## src/rtl/seq_gen_pkg.sv

```systemverilog
// Shared constants for the serial pattern transmitter: FSM encoding,
// default geometry and the idle line level.
package seq_gen_pkg;

   localparam int unsigned PAT_W_DEF = 4;
   localparam int unsigned CNT_W_DEF = 8;

   localparam logic IDLE_BIT_DEF = 1'b0;

   localparam logic [1:0] ST_IDLE  = 2'd0;
   localparam logic [1:0] ST_SHIFT = 2'd1;
   localparam logic [1:0] ST_GAP   = 2'd2;
   localparam logic [1:0] ST_DONE  = 2'd3;

endpackage : seq_gen_pkg

```

## src/rtl/seq_gen_if.sv

```systemverilog
// Command handshake and serial output bundle between a command source
// (master) and the transmitter (slave).
interface seq_gen_if
   import seq_gen_pkg::*;
#(
   parameter int unsigned PAT_W = PAT_W_DEF,
   parameter int unsigned CNT_W = CNT_W_DEF
);

   logic             cmdValid;
   logic             cmdReady;
   logic [PAT_W-1:0] cmdPat;
   logic [CNT_W-1:0] cmdRep;
   logic [CNT_W-1:0] cmdGap;
   logic             seqOut;
   logic             seqValid;
   logic             frameStart;
   logic             busy;
   logic             done;

   modport master (
      output cmdValid, cmdPat, cmdRep, cmdGap,
      input  cmdReady, seqOut, seqValid, frameStart, busy, done
   );

   modport slave (
      input  cmdValid, cmdPat, cmdRep, cmdGap,
      output cmdReady, seqOut, seqValid, frameStart, busy, done
   );

endinterface : seq_gen_if

```

## src/rtl/seq_down_cnt.sv

```systemverilog
// Loadable decrement-only counter with a registered value and a decoded
// "equals one" flag used as the loop-exit condition.
module seq_down_cnt
   import seq_gen_pkg::*;
#(
   parameter int unsigned CNT_W = CNT_W_DEF
) (
   input  logic             clk,
   input  logic             rst,
   input  logic             load_i,
   input  logic             dec_i,
   input  logic [CNT_W-1:0] load_val_i,
   output logic             is_one_c_o
);

   logic [CNT_W-1:0] cnt_q;
   logic [CNT_W-1:0] cnt_d;

   // Load wins over decrement; saturate at zero rather than wrap.
   always_comb begin
      cnt_d = cnt_q;
      if (load_i) begin
         cnt_d = load_val_i;
      end else if (dec_i && (cnt_q != '0)) begin
         cnt_d = cnt_q - CNT_W'(1);
      end
   end

   always_ff @(posedge clk or negedge rst) begin
      if (!rst) begin
         cnt_q <= '0;
      end else begin
         cnt_q <= cnt_d;
      end
   end

   assign is_one_c_o = (cnt_q == CNT_W'(1));

endmodule : seq_down_cnt

```

## src/rtl/seq_gen.sv

```systemverilog
// Serial pattern transmitter: sends a latched pattern MSB-first, a given
// number of times with idle gaps between frames, then pulses done.
module seq_gen
   import seq_gen_pkg::*;
#(
   parameter int unsigned PAT_W    = PAT_W_DEF,
   parameter int unsigned CNT_W    = CNT_W_DEF,
   parameter logic        IDLE_BIT = IDLE_BIT_DEF
) (
   input  logic      clk,
   input  logic      rst,
   seq_gen_if.slave  bus
);

   localparam int unsigned        BIT_W   = $clog2(PAT_W);
   localparam logic [BIT_W-1:0]   BIT_MAX = BIT_W'(PAT_W - 1);

   logic [1:0]       state_q, state_d;
   logic [BIT_W-1:0] bit_q, bit_d;
   logic [PAT_W-1:0] pat_q, pat_d;
   logic [CNT_W-1:0] gap_q, gap_d;

   logic seq_out_q, seq_out_d;
   logic seq_valid_q, seq_valid_d;
   logic frame_start_q, frame_start_d;
   logic busy_q, busy_d;
   logic done_q, done_d;

   logic accept_c;
   logic rep_load_c, rep_dec_c, rep_one_c;
   logic gap_load_c, gap_dec_c, gap_one_c;

   assign accept_c = bus.cmdValid && (state_q == ST_IDLE);

   seq_down_cnt #(.CNT_W(CNT_W)) u_rep_cnt (
      .clk        (clk),
      .rst        (rst),
      .load_i     (rep_load_c),
      .dec_i      (rep_dec_c),
      .load_val_i (bus.cmdRep),
      .is_one_c_o (rep_one_c)
   );

   seq_down_cnt #(.CNT_W(CNT_W)) u_gap_cnt (
      .clk        (clk),
      .rst        (rst),
      .load_i     (gap_load_c),
      .dec_i      (gap_dec_c),
      .load_val_i (gap_q),
      .is_one_c_o (gap_one_c)
   );

   // Next state, then outputs decoded from the next state so the
   // registered outputs line up with the state they describe.
   always_comb begin
      state_d       = state_q;
      bit_d         = bit_q;
      pat_d         = pat_q;
      gap_d         = gap_q;
      rep_load_c    = 1'b0;
      rep_dec_c     = 1'b0;
      gap_load_c    = 1'b0;
      gap_dec_c     = 1'b0;
      seq_out_d     = IDLE_BIT;
      seq_valid_d   = 1'b0;
      frame_start_d = 1'b0;
      busy_d        = 1'b0;
      done_d        = 1'b0;

      case (state_q)
         ST_IDLE: begin
            if (accept_c) begin
               pat_d = bus.cmdPat;
               gap_d = bus.cmdGap;
               if (bus.cmdRep == '0) begin
                  state_d = ST_DONE;
               end else begin
                  state_d    = ST_SHIFT;
                  bit_d      = BIT_MAX;
                  rep_load_c = 1'b1;
               end
            end
         end
         ST_SHIFT: begin
            if (bit_q != '0) begin
               bit_d = bit_q - BIT_W'(1);
            end else begin
               rep_dec_c = 1'b1;
               if (rep_one_c) begin
                  state_d = ST_DONE;
               end else if (gap_q == '0) begin
                  bit_d = BIT_MAX;
               end else begin
                  state_d    = ST_GAP;
                  gap_load_c = 1'b1;
               end
            end
         end
         ST_GAP: begin
            gap_dec_c = 1'b1;
            if (gap_one_c) begin
               state_d = ST_SHIFT;
               bit_d   = BIT_MAX;
            end
         end
         ST_DONE: begin
            state_d = ST_IDLE;
         end
         default: begin
            state_d = ST_IDLE;
         end
      endcase

      busy_d = (state_d != ST_IDLE);
      done_d = (state_d == ST_DONE);
      if (state_d == ST_SHIFT) begin
         seq_out_d     = pat_d[bit_d];
         seq_valid_d   = 1'b1;
         frame_start_d = (bit_d == BIT_MAX);
      end
   end

   always_ff @(posedge clk or negedge rst) begin
      if (!rst) begin
         state_q       <= ST_IDLE;
         bit_q         <= '0;
         pat_q         <= '0;
         gap_q         <= '0;
         seq_out_q     <= IDLE_BIT;
         seq_valid_q   <= 1'b0;
         frame_start_q <= 1'b0;
         busy_q        <= 1'b0;
         done_q        <= 1'b0;
      end else begin
         state_q       <= state_d;
         bit_q         <= bit_d;
         pat_q         <= pat_d;
         gap_q         <= gap_d;
         seq_out_q     <= seq_out_d;
         seq_valid_q   <= seq_valid_d;
         frame_start_q <= frame_start_d;
         busy_q        <= busy_d;
         done_q        <= done_d;
      end
   end

   assign bus.cmdReady   = (state_q == ST_IDLE);
   assign bus.seqOut     = seq_out_q;
   assign bus.seqValid   = seq_valid_q;
   assign bus.frameStart = frame_start_q;
   assign bus.busy       = busy_q;
   assign bus.done       = done_q;

endmodule : seq_gen

```

## src/flat_wrapper.sv

```systemverilog
// flat-port wrapper written by rule: the top's interface ports become plain ports
module seq_gen_flat import seq_gen_pkg::*;
#(
   parameter int unsigned PAT_W    = PAT_W_DEF,
   parameter int unsigned CNT_W    = CNT_W_DEF,
   parameter logic        IDLE_BIT = IDLE_BIT_DEF
)
  (clk, rst, bus_cmdValid, bus_cmdPat, bus_cmdRep, bus_cmdGap, bus_cmdReady, bus_seqOut, bus_seqValid, bus_frameStart, bus_busy, bus_done);
  seq_gen_if #(.PAT_W(PAT_W), .CNT_W(CNT_W)) bus_i ();
  input  logic clk;
  input  logic rst;
  input wire logic [$bits(bus_i.cmdValid)-1:0] bus_cmdValid;
  input wire logic [$bits(bus_i.cmdPat)-1:0] bus_cmdPat;
  input wire logic [$bits(bus_i.cmdRep)-1:0] bus_cmdRep;
  input wire logic [$bits(bus_i.cmdGap)-1:0] bus_cmdGap;
  output wire logic [$bits(bus_i.cmdReady)-1:0] bus_cmdReady;
  output wire logic [$bits(bus_i.seqOut)-1:0] bus_seqOut;
  output wire logic [$bits(bus_i.seqValid)-1:0] bus_seqValid;
  output wire logic [$bits(bus_i.frameStart)-1:0] bus_frameStart;
  output wire logic [$bits(bus_i.busy)-1:0] bus_busy;
  output wire logic [$bits(bus_i.done)-1:0] bus_done;
  assign bus_i.cmdValid = bus_cmdValid;
  assign bus_i.cmdPat = bus_cmdPat;
  assign bus_i.cmdRep = bus_cmdRep;
  assign bus_i.cmdGap = bus_cmdGap;
  assign bus_cmdReady = bus_i.cmdReady;
  assign bus_seqOut = bus_i.seqOut;
  assign bus_seqValid = bus_i.seqValid;
  assign bus_frameStart = bus_i.frameStart;
  assign bus_busy = bus_i.busy;
  assign bus_done = bus_i.done;
  seq_gen #(.PAT_W(PAT_W), .CNT_W(CNT_W), .IDLE_BIT(IDLE_BIT)) u_core (.clk(clk), .rst(rst), .bus(bus_i));
endmodule
```

## config.mk

```make
export PLATFORM = asap7
export DESIGN_NAME = seq_gen_flat
export DESIGN_NICKNAME = d
export VERILOG_FILES = /design/src/rtl/seq_gen_pkg.sv /design/src/rtl/seq_gen_if.sv /design/src/rtl/seq_down_cnt.sv /design/src/rtl/seq_gen.sv /design/src/flat_wrapper.sv
export SDC_FILE = /design/constraint.sdc
export NUM_CORES = 1
export LEC_CHECK = 0
export ABC_AREA = 1
export BUFFER_PORTS_ARGS = -buffer_cell BUFx2_ASAP7_75t_R
export CAP_MARGIN = 20
export CORE_ASPECT_RATIO = 1.2
export CORE_MARGIN = 1
export CORE_UTILIZATION = 31
export CORNER = BC
export CTS_CLUSTER_SIZE = 28
export DETAILED_ROUTE_END_ITERATION = 16
export PLACE_DENSITY = 0.51
export SLEW_MARGIN = 25
export SYNTH_ARGS = -nofsm -noshare
export SYNTH_HDL_FRONTEND = slang
export SYNTH_SLANG_ARGS = --single-unit
```

## constraint.sdc

```tcl
# times in ps, capacitances in fF
create_clock -name clk -period 600 [get_ports clk]
set_input_delay 120 -clock clk [delete_from_list [all_inputs] [get_ports clk]]
set_output_delay 120 -clock clk [all_outputs]
set_load 0.5 [all_outputs]
```

Yosys cells after proc, flatten, opt, wreduce, memory -nomap -nowiden:

Index checks and enable logic that the tools add are counted.

* flip-flop bits (word level): 37
* input port bits: 23
* output and inout bits: 6
* word-level logic and storage cells: 71

* $add $sub $neg: 3
* order comparisons: 1
* eq/ne operators: 8
* multiplexer cells: 35
* reductions and logical operators: 13

Operator list (number)
* 8-bit 2-to-1 mux: 4
* 2-bit 2-to-1 mux: 12
* 8-bit by 1-bit == test with 1-bit output (second input constant): 2
* 8-bit logical NOT: 2
* 8-bit nonzero test: 2
* 8-bit by 1-bit subtractor with 8-bit output (second input constant): 2
* 1-bit 2-to-1 mux: 14
* 2-bit == test (second input constant): 4
* 4-bit 2-to-1 mux: 2
* 2-bit one-hot mux with 4 select lines: 1
* 2-bit nonzero test: 4
* 2-bit one-hot mux with 3 select lines: 1
* 2-bit by 1-bit == test with 1-bit output (second input constant): 2
* 1-bit logical AND: 3
* 2-bit by 3-bit less-than comparator with 1-bit output (second input constant): 1
* 1-bit binary-select mux with 2-bit select: 1
* 2-bit logical NOT: 1
* 2-bit AND reduction: 1
* 2-bit by 1-bit subtractor with 2-bit output (second input constant): 1

Logic depth before layout (Yosys ltp):

Gate-level depths: netlist (run 1).

* depth in word-level cells: 8
* depth in mapped cells: 9

Cells and area by module:

A second synthesis (run 1) with hierarchy kept.

* cell total of the unflattened synthesis: 306
* area, all modules: 37.821 um2

Modules (own cells, without submodules)
* seq_down_cnt: instances 2, cells each 79, area each 9.798 um2, sequential area each 3.033 um2
* seq_gen: instances 1, cells each 148, area each 18.225 um2, sequential area each 7.961 um2

Worst setup path before layout (run 1):

Ideal clock, no wire load.

* kind: input port to flip-flop
* start: in bus_cmdValid
* end: reg u_core.seq_out_q (netlist: u_core.bus.seqOut)
* setup time: 6.1 ps
* arrival: 247.1 ps
* required time: 593.9 ps
* path slack: 346.8 ps
* stages on the path: 8
* path buffers: 2
* cells stage by stage: AND3x1 > BUFx6f > OAI21x1 > BUFx6f > NAND3x2 > NOR3x1 > OAI21x1 > AOI21x1

* cells in the longest elaborated chain, start to end: 6
* elaborated cells between the ends (all ways): 11
* those cells by class: 1 x eq/ne; 9 x mux; 1 x reduce/logical

RTL lines
* from (decl): line flat_wrapper.sv:12 `input wire logic [$bits(bus_i.cmdValid)-1:0] bus_cmdValid;`
* 1-bit logical AND (*): line seq_gen.sv:33 `assign accept_c = bus.cmdValid && (state_q == ST_IDLE);`
* 2-bit 2-to-1 mux / 4-bit 2-to-1 mux (equally long branches): line seq_gen.sv:72 `if (accept_c) begin`
* 2-bit one-hot mux with 3 select lines / 4-bit 2-to-1 mux (equally long branches): line seq_gen.sv:70 `case (state_q)`
* 1-bit binary-select mux with 2-bit select: line seq_gen.sv:117 `seq_out_d = pat_d[bit_d];`
* 1-bit 2-to-1 mux (not written as such): line seq_gen.sv:117
* 1-bit 2-to-1 mux (*): line seq_gen.sv:116 `if (state_d == ST_SHIFT) begin`
* via u_core.seq_out_d: line seq_gen.sv:23 `logic seq_out_q, seq_out_d;`
* to (signal assigned): line seq_gen.sv:139 `seq_out_q <= seq_out_d;`
* to (decl): line seq_gen.sv:23

The timed path passes the listed nets; every way through them passes the cells marked *. The select of a mux whose other input is x is not followed.
A chain may end at the register's enable or synchronous reset.

Final worst setup path (run 1):

* start: in bus_cmdValid
* end: reg u_core.seq_out_q (netlist: u_core.bus.seqOut)

* cells in the longest elaborated chain, start to end: 6
* elaborated cells between the ends (all ways): 11
* those cells by class: 1 x eq/ne; 9 x mux; 1 x reduce/logical

RTL lines
* 1-bit logical AND: line seq_gen.sv:33
* 2-bit 2-to-1 mux: line seq_gen.sv:72
* 2-bit one-hot mux with 3 select lines: line seq_gen.sv:70
* via u_core.bit_d[1]: line seq_gen.sv:19 `logic [BIT_W-1:0] bit_q, bit_d;`
* 1-bit binary-select mux with 2-bit select: line seq_gen.sv:117
* 1-bit 2-to-1 mux (not written as such): line seq_gen.sv:117
* 1-bit 2-to-1 mux: line seq_gen.sv:116
* via u_core.seq_out_d: line seq_gen.sv:23

The timed path passes the listed nets, and every way through them passes these cells. The select of a mux whose other input is x is not followed.

==> metrics, run 1 <==
Max Slew Vio Count=0; Critical Path AT=350 ps; Root Driver=BUFx4; RSZ-0062 raised after global routing=false; reg2reg path depth=7; PnR Total Power=0.561 mW; leakage=18.3 nW; setup TNS=0 ps; port bufs=28; Worst setup EP type=register; pin count of the biggest net entering global routing=38; TritonCTS clock tree=done; final wirelength=580 µm; syn_area_per_cell=0.131 µm²; Switching Fraction=0.437; Netlist cell types=31; GRT Total Usage=0.0501; Die X=11.5 µm; Post-CTS Hold Buffers=0; Area Overhead vs Synth=19.0%; top achievable clock speed=3.11 GHz; Starting Density=0.314; register area share after synthesis=0.414; Hold Startpoint=u_core.u_gap_cnt.cnt_q[4]; Max-Cap Viols=0; clk buf depth=2; clock period minus final worst setup slack=322 ps; hold path cells=1; Hold WC Path Type=register to register; H-tree depth=2; Nets=348; combinational power share=0.531; most frequent cells in the layout=NOR2x1 (44), INVx1 (40), DFFASRHQNx1 (37), TIEHIx1 (37), AO21x1 (30); cell area power density=13,900 nW/µm²; startpoint type of the worst setup path=primary input; Core Region=108 µm²; Int Power=0.316 mW; first-pass GRT wire length=1000 µm; Worst EP required=628 ps; hold path endpoint=u_core.u_gap_cnt.cnt_q[4]; final count of hold timing violations=0; First DRT Iteration DRCs=20; die area=155 µm²; Final Cycle Share=0.536; asr flop ratio synth=1.00; crit path max fanout=18; CTS sink cnt=37; clock share of power=0.112; vias in the first global route=2,188; postcts setup bufs=0; post-route DRC violation count=0; Flop pwr share=0.358; Synth Instances=258; DR WL/cell=1.41 µm; GRT Residual Overflow=0; flops & latches, synth=37; post-CTS sizing=0; Layout Utilization=0.374; Setup violations, final=0; antenna fix cells=0; layout cell share with drive strength beyond 1=0.215; P_sw=0.246 mW; drt first pass iters=2; commonest non-fill, non-tap cell in the layout=NOR2x1; Die Ht=13.4 µm; Clock Skew=2.80 ps; FF-to-FF setup slack=311 ps; cell area after synthesis=33.8 µm²; RR Startpoint=u_core.state_q[1]; worst r2r dst=u_core.bus.seqOut; Std-Cell Rows=42; maximum vdd drop=2530 µV; status=completed; headroom to the max-slew limit=0.614; Yosys Warn Count=1; via count=2,218; gpl congestion=0.527; IO Pins=29; clk slew on worst S/H paths=17 ps; path type of the worst setup path=primary input to register; ys flop type=DFFASRHQNx1; Worst Tran Pin Value=123 ps; Final HPWL DP=454 µm; Num CTS Buffers=5; Routed Antenna Nets=0; worst skew pair latency=42 ps; DR vias/cell=5.41
## registers in the layout (all words and copies together) (netlist names)
signal	cells
u_core.gap_q	8
u_core.u_gap_cnt.cnt_q	8
u_core.u_rep_cnt.cnt_q	8
u_core.pat_q	4
u_core.bit_q	2
u_core.state_q	2
u_core.bus.busy	1
u_core.bus.done	1
u_core.bus.frameStart	1
u_core.bus.seqOut	1
u_core.bus.seqValid	1
## area by class of cell
class,instances,area (µm²)
Clock buffer,7,0.758
Clock inverter,1,0.0729
Fill cell,564,67.5
Inverter,44,2.03
Multi-Input combinational cell,172,17.3
Sequential cell,37,14.0
Tap cell,84,2.45
Tie cell,37,1.62
Timing Repair Buffer,28,2.04
## layer usage
layer | track usage | wire (µm)
M4 | 0.0161 | 27
M6 | 0 | 0
M2 | 0.106 | 234
M3 | 0.103 | 297
M5 | 0.0190 | 20
M7 | 0 | 0
## metrics by stage
stage                     cells  cell area (µm²)  hold slack [ps]  setup WS, ps
after floorplan             294             35.4             41.7           347
after global placement      402             39.5             43.3           234
after detailed placement    402             39.5             43.4           232
after CTS                   410             40.3             43.8           277
after global routing        410             40.3             45.2           270
final                       410             40.3             43.9           278
## power by group through the flow
stage	Combinational (mW)	Sequential, mW	Clock (mW)
2_1_floorplan	0.274	0.195	0
5_1_grt	0.316	0.205	0.0674
4_1_cts	0.300	0.201	0.0640
6_report	0.298	0.201	0.0626
3_3_place_gp	0.299	0.204	0
3_5_place_dp	0.300	0.204	0
## worst max-delay path, stage by stage
cell and delay, ps:
BUFx2 15, AND3x1 64, OAI21x1 67, NAND2x2 31, AOI21x1 18, NAND2x2 12
OAI21x1 10, AOI21x1 9
## logic make-up (layout without fill, tap and decap cells)
group                     count (synthesis)  after routing  synth area share
and+or+nand+nor                         102            102             0.286
AOI/OAI and AO/OA                        69             69             0.220
buffers and inverters                    48             80            0.0732
DFF                                      37             37             0.414
other                                     1             37           0.00129
xor gates and xnor gates                  1              1           0.00474
## synthesized netlist by cell type, drive strengths merged, types with 2 or more instances
master | n | area share
AND2 | 10 | 0.028
AND3 | 6 | 0.016
AO21 | 30 | 0.078
AOI21 | 9 | 0.031
BUF | 4 | 0.013
DFFASRHQN | 37 | 0.41
INV | 44 | 0.060
NAND2 | 30 | 0.081
NAND3 | 4 | 0.023
NOR2 | 44 | 0.11
NOR3 | 2 | 0.0095
OA21 | 7 | 0.021
OA22 | 4 | 0.017
OAI21 | 12 | 0.041
OAI22 | 3 | 0.013
OR2 | 4 | 0.010
## worst max-delay path by stage
stage	slack, ps	from	endpoint
3_5_place_dp	232	bus_cmdValid	u_core.bus.seqOut
3_3_place_gp	234	bus_cmdValid	u_core.bus.seqOut
4_1_cts	277	bus_cmdValid	u_core.bus.seqOut
2_1_floorplan	347	bus_cmdValid	u_core.bus.seqOut
5_1_grt	270	bus_cmdValid	u_core.bus.seqOut
6_report	278	bus_cmdValid	u_core.bus.seqOut
Power figures use the tool's default switching activity.
==> run 2, diff against run 1 <==
- ABC_AREA: 1 -> 0
- clock period: 600 -> 330 ps (I/O delays scaled with it)
==> run 2 against run 1 <==
Critical path depth down 2. Sequential power down 46%. Clock-buffer cell count unchanged. Critical path type is now register to register.
==> metrics, run 2 <==
Worst Tran Pin Value=128 ps (+4.47 ps); drt first pass iters=2 (unchanged); Std-Cell Rows=41 (-2.4%); syn_area_per_cell=0.144 µm² (+9.7%); post-route DRC violation count=0 (unchanged); P_sw=0.0646 mW (-74%); most frequent cells in the layout=DFFASRHQNx1 (37), TIEHIx1 (37), BUFx2 (29); Root Driver=BUFx4; Final HPWL DP=469 µm (+3.4%); Area Overhead vs Synth=17.7%; Nets=313 (-10%); post-CTS sizing=0 (unchanged); Max-Cap Viols=0 (unchanged); top achievable clock speed=4.11 GHz; Die X=11.4 µm (-1.3%); Clock Skew=2.58 ps (-0.226 ps); most common cell in the netlist=DFFASRHQNx1; crit path max fanout=18 (unchanged); Post-synth top cells=DFFASRHQNx1 (37), AND2x2 (22), INVx1 (20), AO21x1 (19); Routed Antenna Nets=0 (unchanged); path type of the worst setup path=register to register; xor and xnor area share after synthesis=0.0342 (+0.0295); Die Ht=13.3 µm (-1.3%); Worst EP required=369 ps (-259 ps); flops & latches, synth=37 (unchanged); Num CTS Buffers=5 (unchanged); worst hold slack=35.5 ps (-8.39 ps); simple-gate area share of the yosys netlist=0.289 (+0.00312); compound-gate portion of the synthesized area=0.185 (-0.0354); Synth Instances=228 (-12%); Core Region=103 µm² (-4.0%); Yosys top cell area share=0.427 (+0.0129); cell area after synthesis=32.8 µm² (-3.0%); postcts setup bufs=0 (unchanged); cell taking the most area after synthesis=DFFASRHQNx1; Worst setup EP type=register; H-tree depth=2 (unchanged); combinational power share=0.063 (-0.468); gpl congestion=0.531 (+0.85%); Hold Startpoint=bus_cmdGap[6]; Post-CTS Hold Buffers=0 (unchanged); Max Slew Vio Count=0 (unchanged); TritonCTS clock tree=done; largest family of logic cells by synthesized area=simple AND/OR/NAND/NOR gates; Synth area leaders=DFFASRHQNx1 (43%), AND2x2 (5.9%), AO21x1 (5.1%), AND3x1 (4.3%), NAND2x1 (4.3%); RSZ-0062 raised after global routing=false; GRT Total Usage=0.0532 (+0.00318); layout cell share with drive strength beyond 1=0.328 (+0.113); Int Power=0.166 mW (-47%); IO Pins=29 (unchanged); RR Startpoint=u_core.state_q[1]; non-filler instance count after layout=372 (-9.3%); Starting Density=0.317 (+0.00337); status=completed; first-pass GRT wire length=1010 µm (+1.2%); Switching Fraction=0.280 (-0.158); headroom to the max-slew limit=0.600 (-0.0140); First DRT Iteration DRCs=39 (+95%); Critical Path AT=282 ps (-67 ps); Hold WC Path Type=primary input to register; port bufs=28 (unchanged); asr flop ratio synth=1.00 (unchanged); vias in the first global route=2,169 (-0.87%); worst skew pair latency=42 ps (about the same); GRT Residual Overflow=0 (unchanged); PnR Total Power=0.231 mW (-59%); final worst setup slack=86.7 ps (-191 ps); final count of hold timing violations=0 (unchanged); startpoint type of the worst setup path=register; clock period minus final worst setup slack=243 ps; clk slew on worst S/H paths=16 ps (about the same); Final Cycle Share=0.737; leakage=21.8 nW (+19%); Setup violations, final=0 (unchanged); clk buf depth=2 (unchanged); setup TNS=0 ps (unchanged); maximum vdd drop=2330 µV (-7.7%); Yosys Warn Count=1 (unchanged); final wirelength=624 µm (+7.6%); CTS sink cnt=37 (unchanged); DR vias/cell=5.93 (+9.6%); cell area power density=5980 nW/µm² (-57%); DR WL/cell=1.68 µm (+19%); Adder-Cell Fraction of Synth Area=0 (unchanged); pin count of the biggest net entering global routing=38 (unchanged); dpl ws=88.1 ps (-144 ps); Flop pwr share=0.467 (+0.109); Placed Instances=365 (-9.2%); crit path from=u_core.state_q[1]; register area share after synthesis=0.427 (+0.0129); antenna fix cells=0 (unchanged); leading registers by flop count=u_core.gap_q x8, u_core.u_gap_cnt.cnt_q x8, u_core.u_rep_cnt.cnt_q x8; die area=151 µm² (-2.5%); ys flop type=DFFASRHQNx1; Netlist cell types=38 (+23%); via count=2,205 (-0.59%); clock share of power=0.470 (+0.358)
## run 2: cell types whose count changed after synthesis, moves of 7 or more
cell	previous run	this run
NOR2x1	44	5
INVx1	40	20
AND2x2	9	22
AND4x1	0	12
NAND2x1	28	16
AO21x1	30	19
AND3x1	6	16
OR3x1	1	10
OAI21x1	12	5
XNOR2x2	0	7
## run 2: per-layer routing
metal	global-route usage	up-vias	routed length, µm
M5	0.0198	0	21
M4	0.0176	19	33
M6	0	0	0
M3	0.109	67	319
M1	-	879	-
M7	0	-	0
M2	0.113	1240	249
## run 2: final timing paths
check	to	slack, ps	cells past startpoint
worst max register to register	u_core.bus.seqOut	87	6
worst max-delay path	u_core.bus.seqOut	87	6
max in group asynchronous	u_core.u_gap_cnt.cnt_q[7]	259	1
min in group asynchronous	u_core.u_rep_cnt.cnt_q[0]	45	1
worst min-delay path	u_core.gap_q[6]	36	2
worst min register to register	u_core.u_gap_cnt.cnt_q[7]	43	1
## run 2: cell type report
type,instances,area (µm²)
inverter,22,1.04
fill,539,64.8
tie,37,1.62
timing repair buffer,29,2.13
clock buffer,7,0.758
multi-input combinational,158,16.7
sequential,37,14.0
tap,82,2.39
## run 2: metrics by stage
step	cell area, µm²	utilization
after CTS	38.6	0.374
final	38.6	0.374
after global placement	37.9	0.366
after detailed placement	37.9	0.366
after global routing	38.6	0.374
after floorplan	34.4	-
## run 2: worst max-delay path, stage by stage, from the launching register on
cell and delay (ps):
DFFASRHQNx1 74, NAND3x2 48, NAND2x1 17, OA211x2 30, OA211x2 27, OR4x1 25, AO22x2 19
## run 2: cells by family (layout without fill, tap and decap cells)
logic type,after synthesis,after routing
compound gates,55,55
simple gates,96,96
flops,37,37
other cells,1,37
buf+inv,32,58
xor+xnor,7,7
## run 2: power groups by stage
stage | Sequential (mW) | Clock [mW] | Combinational, mW
after detailed placement | 0.111 | 0 | 0.0145
after global placement | 0.111 | 0 | 0.0145
after floorplan | 0.111 | 0 | 0.00432
after CTS | 0.108 | 0.111 | 0.0145
final | 0.108 | 0.109 | 0.0145
after global routing | 0.108 | 0.116 | 0.0157
==> run 3, diff against run 2 <==
- PLACE_DENSITY: 0.51 -> 0.52
- clock period: 330 -> 200 ps (I/O delays scaled with it)
==> run 3 against run 2 <==
The flow now finishes with violations (setup timing). Non-clock buffer count is 38 higher. Via count grew 8.7%. Power up 68%. Combinational power up 66%. Routed wire length is 4.5% higher. Global-route usage up 0.18 points. First-iteration DRC count is 5.1% lower. Cell area increased by 9.7%.
==> metrics, run 3 (same netlist as run 2, synthesis figures left out) <==
Critical Path AT=230 ps (-52 ps); Hold WC Path Type=primary input to register; leakage=27.7 nW (+27%); Routed Antenna Nets=0 (unchanged); Root Driver=BUFx4; First DRT Iteration DRCs=37 (-5.1%); GRT Residual Overflow=0 (unchanged); die area=151 µm² (unchanged); Area Overhead vs Synth=29.1%; CTS sink cnt=37 (unchanged); Std-Cell Rows=41 (unchanged); drt first pass iters=2 (unchanged); violated checks=setup timing; clk slew on worst S/H paths=17 ps (about the same); Post-CTS Hold Buffers=0 (unchanged); final count of hold timing violations=0 (unchanged); leading registers by flop count=u_core.gap_q x8, u_core.u_gap_cnt.cnt_q x8, u_core.u_rep_cnt.cnt_q x8; headroom to the max-slew limit=0.623 (+0.0232); TritonCTS clock tree=done; status=finished with violations; gpl congestion=0.581 (+9.3%); Layout Utilization=0.410 (+0.0362); pin count of the biggest net entering global routing=38 (unchanged); Nets=351 (+12%); post-route DRC violation count=0 (unchanged); H-tree depth=2 (unchanged); Final HPWL DP=499 µm (+6.4%); worst hold slack=9.53 ps (-26.0 ps); Num CTS Buffers=5 (unchanged); worst skew pair latency=41 ps (about the same); port bufs=28 (unchanged); cell area power density=9130 nW/µm² (+53%); via count=2,397 (+8.7%); Worst EP required=229 ps (-141 ps); clk buf depth=2 (unchanged); vias in the first global route=2,330 (+7.4%); Worst setup EP type=register; Starting Density=0.317 (unchanged); RSZ-0062 raised after global routing=true; clock period minus final worst setup slack=202 ps (-41.5 ps); Die Ht=13.3 µm (unchanged); reg2reg path depth=7 (+1); most frequent cells in the layout=BUFx3 (37), DFFASRHQNx1 (37), TIEHIx1 (37); Max Slew Vio Count=0 (unchanged); startpoint type of the worst setup path=register; RR Startpoint=u_core.u_gap_cnt.cnt_q[7]; maximum vdd drop=3640 µV (+56%); final worst setup slack=-1.81 ps (-88.5 ps); Clock Skew=2.24 ps (-0.336 ps); crit path max fanout=5 (-13); top achievable clock speed=4.96 GHz (+21%); hold path cells=2 (unchanged); Hold Startpoint=bus_cmdGap[6]; worst r2r dst=u_core.bus.seqOut; Max-Cap Viols=0 (unchanged); Die X=11.4 µm (unchanged); DR WL/cell=1.59 µm (-5.4%); FF-to-FF setup slack=-2 ps (-89 ps); hold path endpoint=u_core.gap_q[6]; Final Cycle Share=1.01 (+0.272); DR vias/cell=5.83 (-1.6%); path type of the worst setup path=register to register; first-pass GRT wire length=1060 µm (+4.6%); layout cell share with drive strength beyond 1=0.422 (+0.0949); Core Region=103 µm² (unchanged); Worst Tran Pin Value=120 ps (-7.41 ps); GRT Total Usage=0.0550 (+0.00176); setup TNS=-1.81 ps (-1.81 ps); IO Pins=29 (unchanged); antenna fix cells=0 (unchanged); final wirelength=652 µm (+4.5%); Setup violations, final=1 (+1)
-- run 3: cell count changes in the layout (fill, tap and decap cells not counted), sizes merged --
cell,before,now
INV,22,23
BUF,36,74
-- run 3: critical path, stage by stage, from the launching register on --
cell	delay, ps
DFFASRHQNx1	47
AND4x1	29
AND5x2	30
AO21x2	25
NOR3x2	17
INVx4	7
AND3x1	18
AO22x2	15
-- run 3: layer usage --
| metal | vias up | GRT usage | routed length, µm |
|---|---|---|---|
| M7 | - | 0 | 0 |
| M6 | 0 | 0 | 0 |
| M5 | 0 | 0.0192 | 24 |
| M4 | 21 | 0.0165 | 36 |
| M3 | 78 | 0.115 | 341 |
| M2 | 1342 | 0.117 | 249 |
| M1 | 956 | - | - |
-- run 3: metrics by stage --
| stage | power (mW) | cell area (µm²) | std cells | setup slack, ps |
|---|---|---|---|---|
| 2_1_floorplan | 0.190 | 34.4 | 264 | -0.209 |
| 3_3_place_gp | 0.207 | 40.9 | 398 | 0.102 |
| 3_5_place_dp | 0.207 | 40.9 | 398 | -1.20 |
| 4_1_cts | 0.393 | 41.9 | 408 | -1.67 |
| 5_1_grt | 0.403 | 42.4 | 411 | -6.56 |
| 6_report | 0.387 | 42.4 | 411 | -1.81 |
-- run 3: repair_timing --
item	4_1_cts	5_1_grt
setup endpoints to repair	3	8
setup buffers	2	3
gates resized for setup	0	4
pin swaps	2	3
-- run 3: report_power, final --
| part | switching [mW] | internal (mW) | total (mW) |
|---|---|---|---|
| clock | 0.0938 | 0.0913 | 0.185 |
| combinational | 0.0161 | 0.00796 | 0.0241 |
| sequential | 0 | 0.178 | 0.178 |
| total | 0.110 | 0.277 | 0.387 |
-- run 3: cell type report --
class                           count  area, µm²
Clock inverter                      1     0.0729
Sequential cell                    37       14.0
Timing Repair Buffer               67       5.57
Fill cell                         532       61.0
Tie cell                           37       1.62
Tap cell                           82       2.39
Multi-Input combinational cell    158       16.9
Inverter                           22       1.04
Clock buffer                        7      0.758
-- run 3: how the worst max path moves through the flow --
stage / slack (ps) / startpoint / end
finish: -2 / u_core.u_gap_cnt.cnt_q[7] / u_core.bus.seqOut
global placement: 0.1 / bus_cmdRep[5] / u_core.bus.seqOut
global route: -7 / u_core.u_gap_cnt.cnt_q[7] / u_core.bus.seqOut
detailed placement: -1 / bus_cmdRep[5] / u_core.bus.seqOut
CTS: -2 / u_core.u_rep_cnt.cnt_q[5] / u_core.bus.seqOut
floorplan: -0.2 / u_core.u_rep_cnt.cnt_q[5] / u_core.bus.seqOut
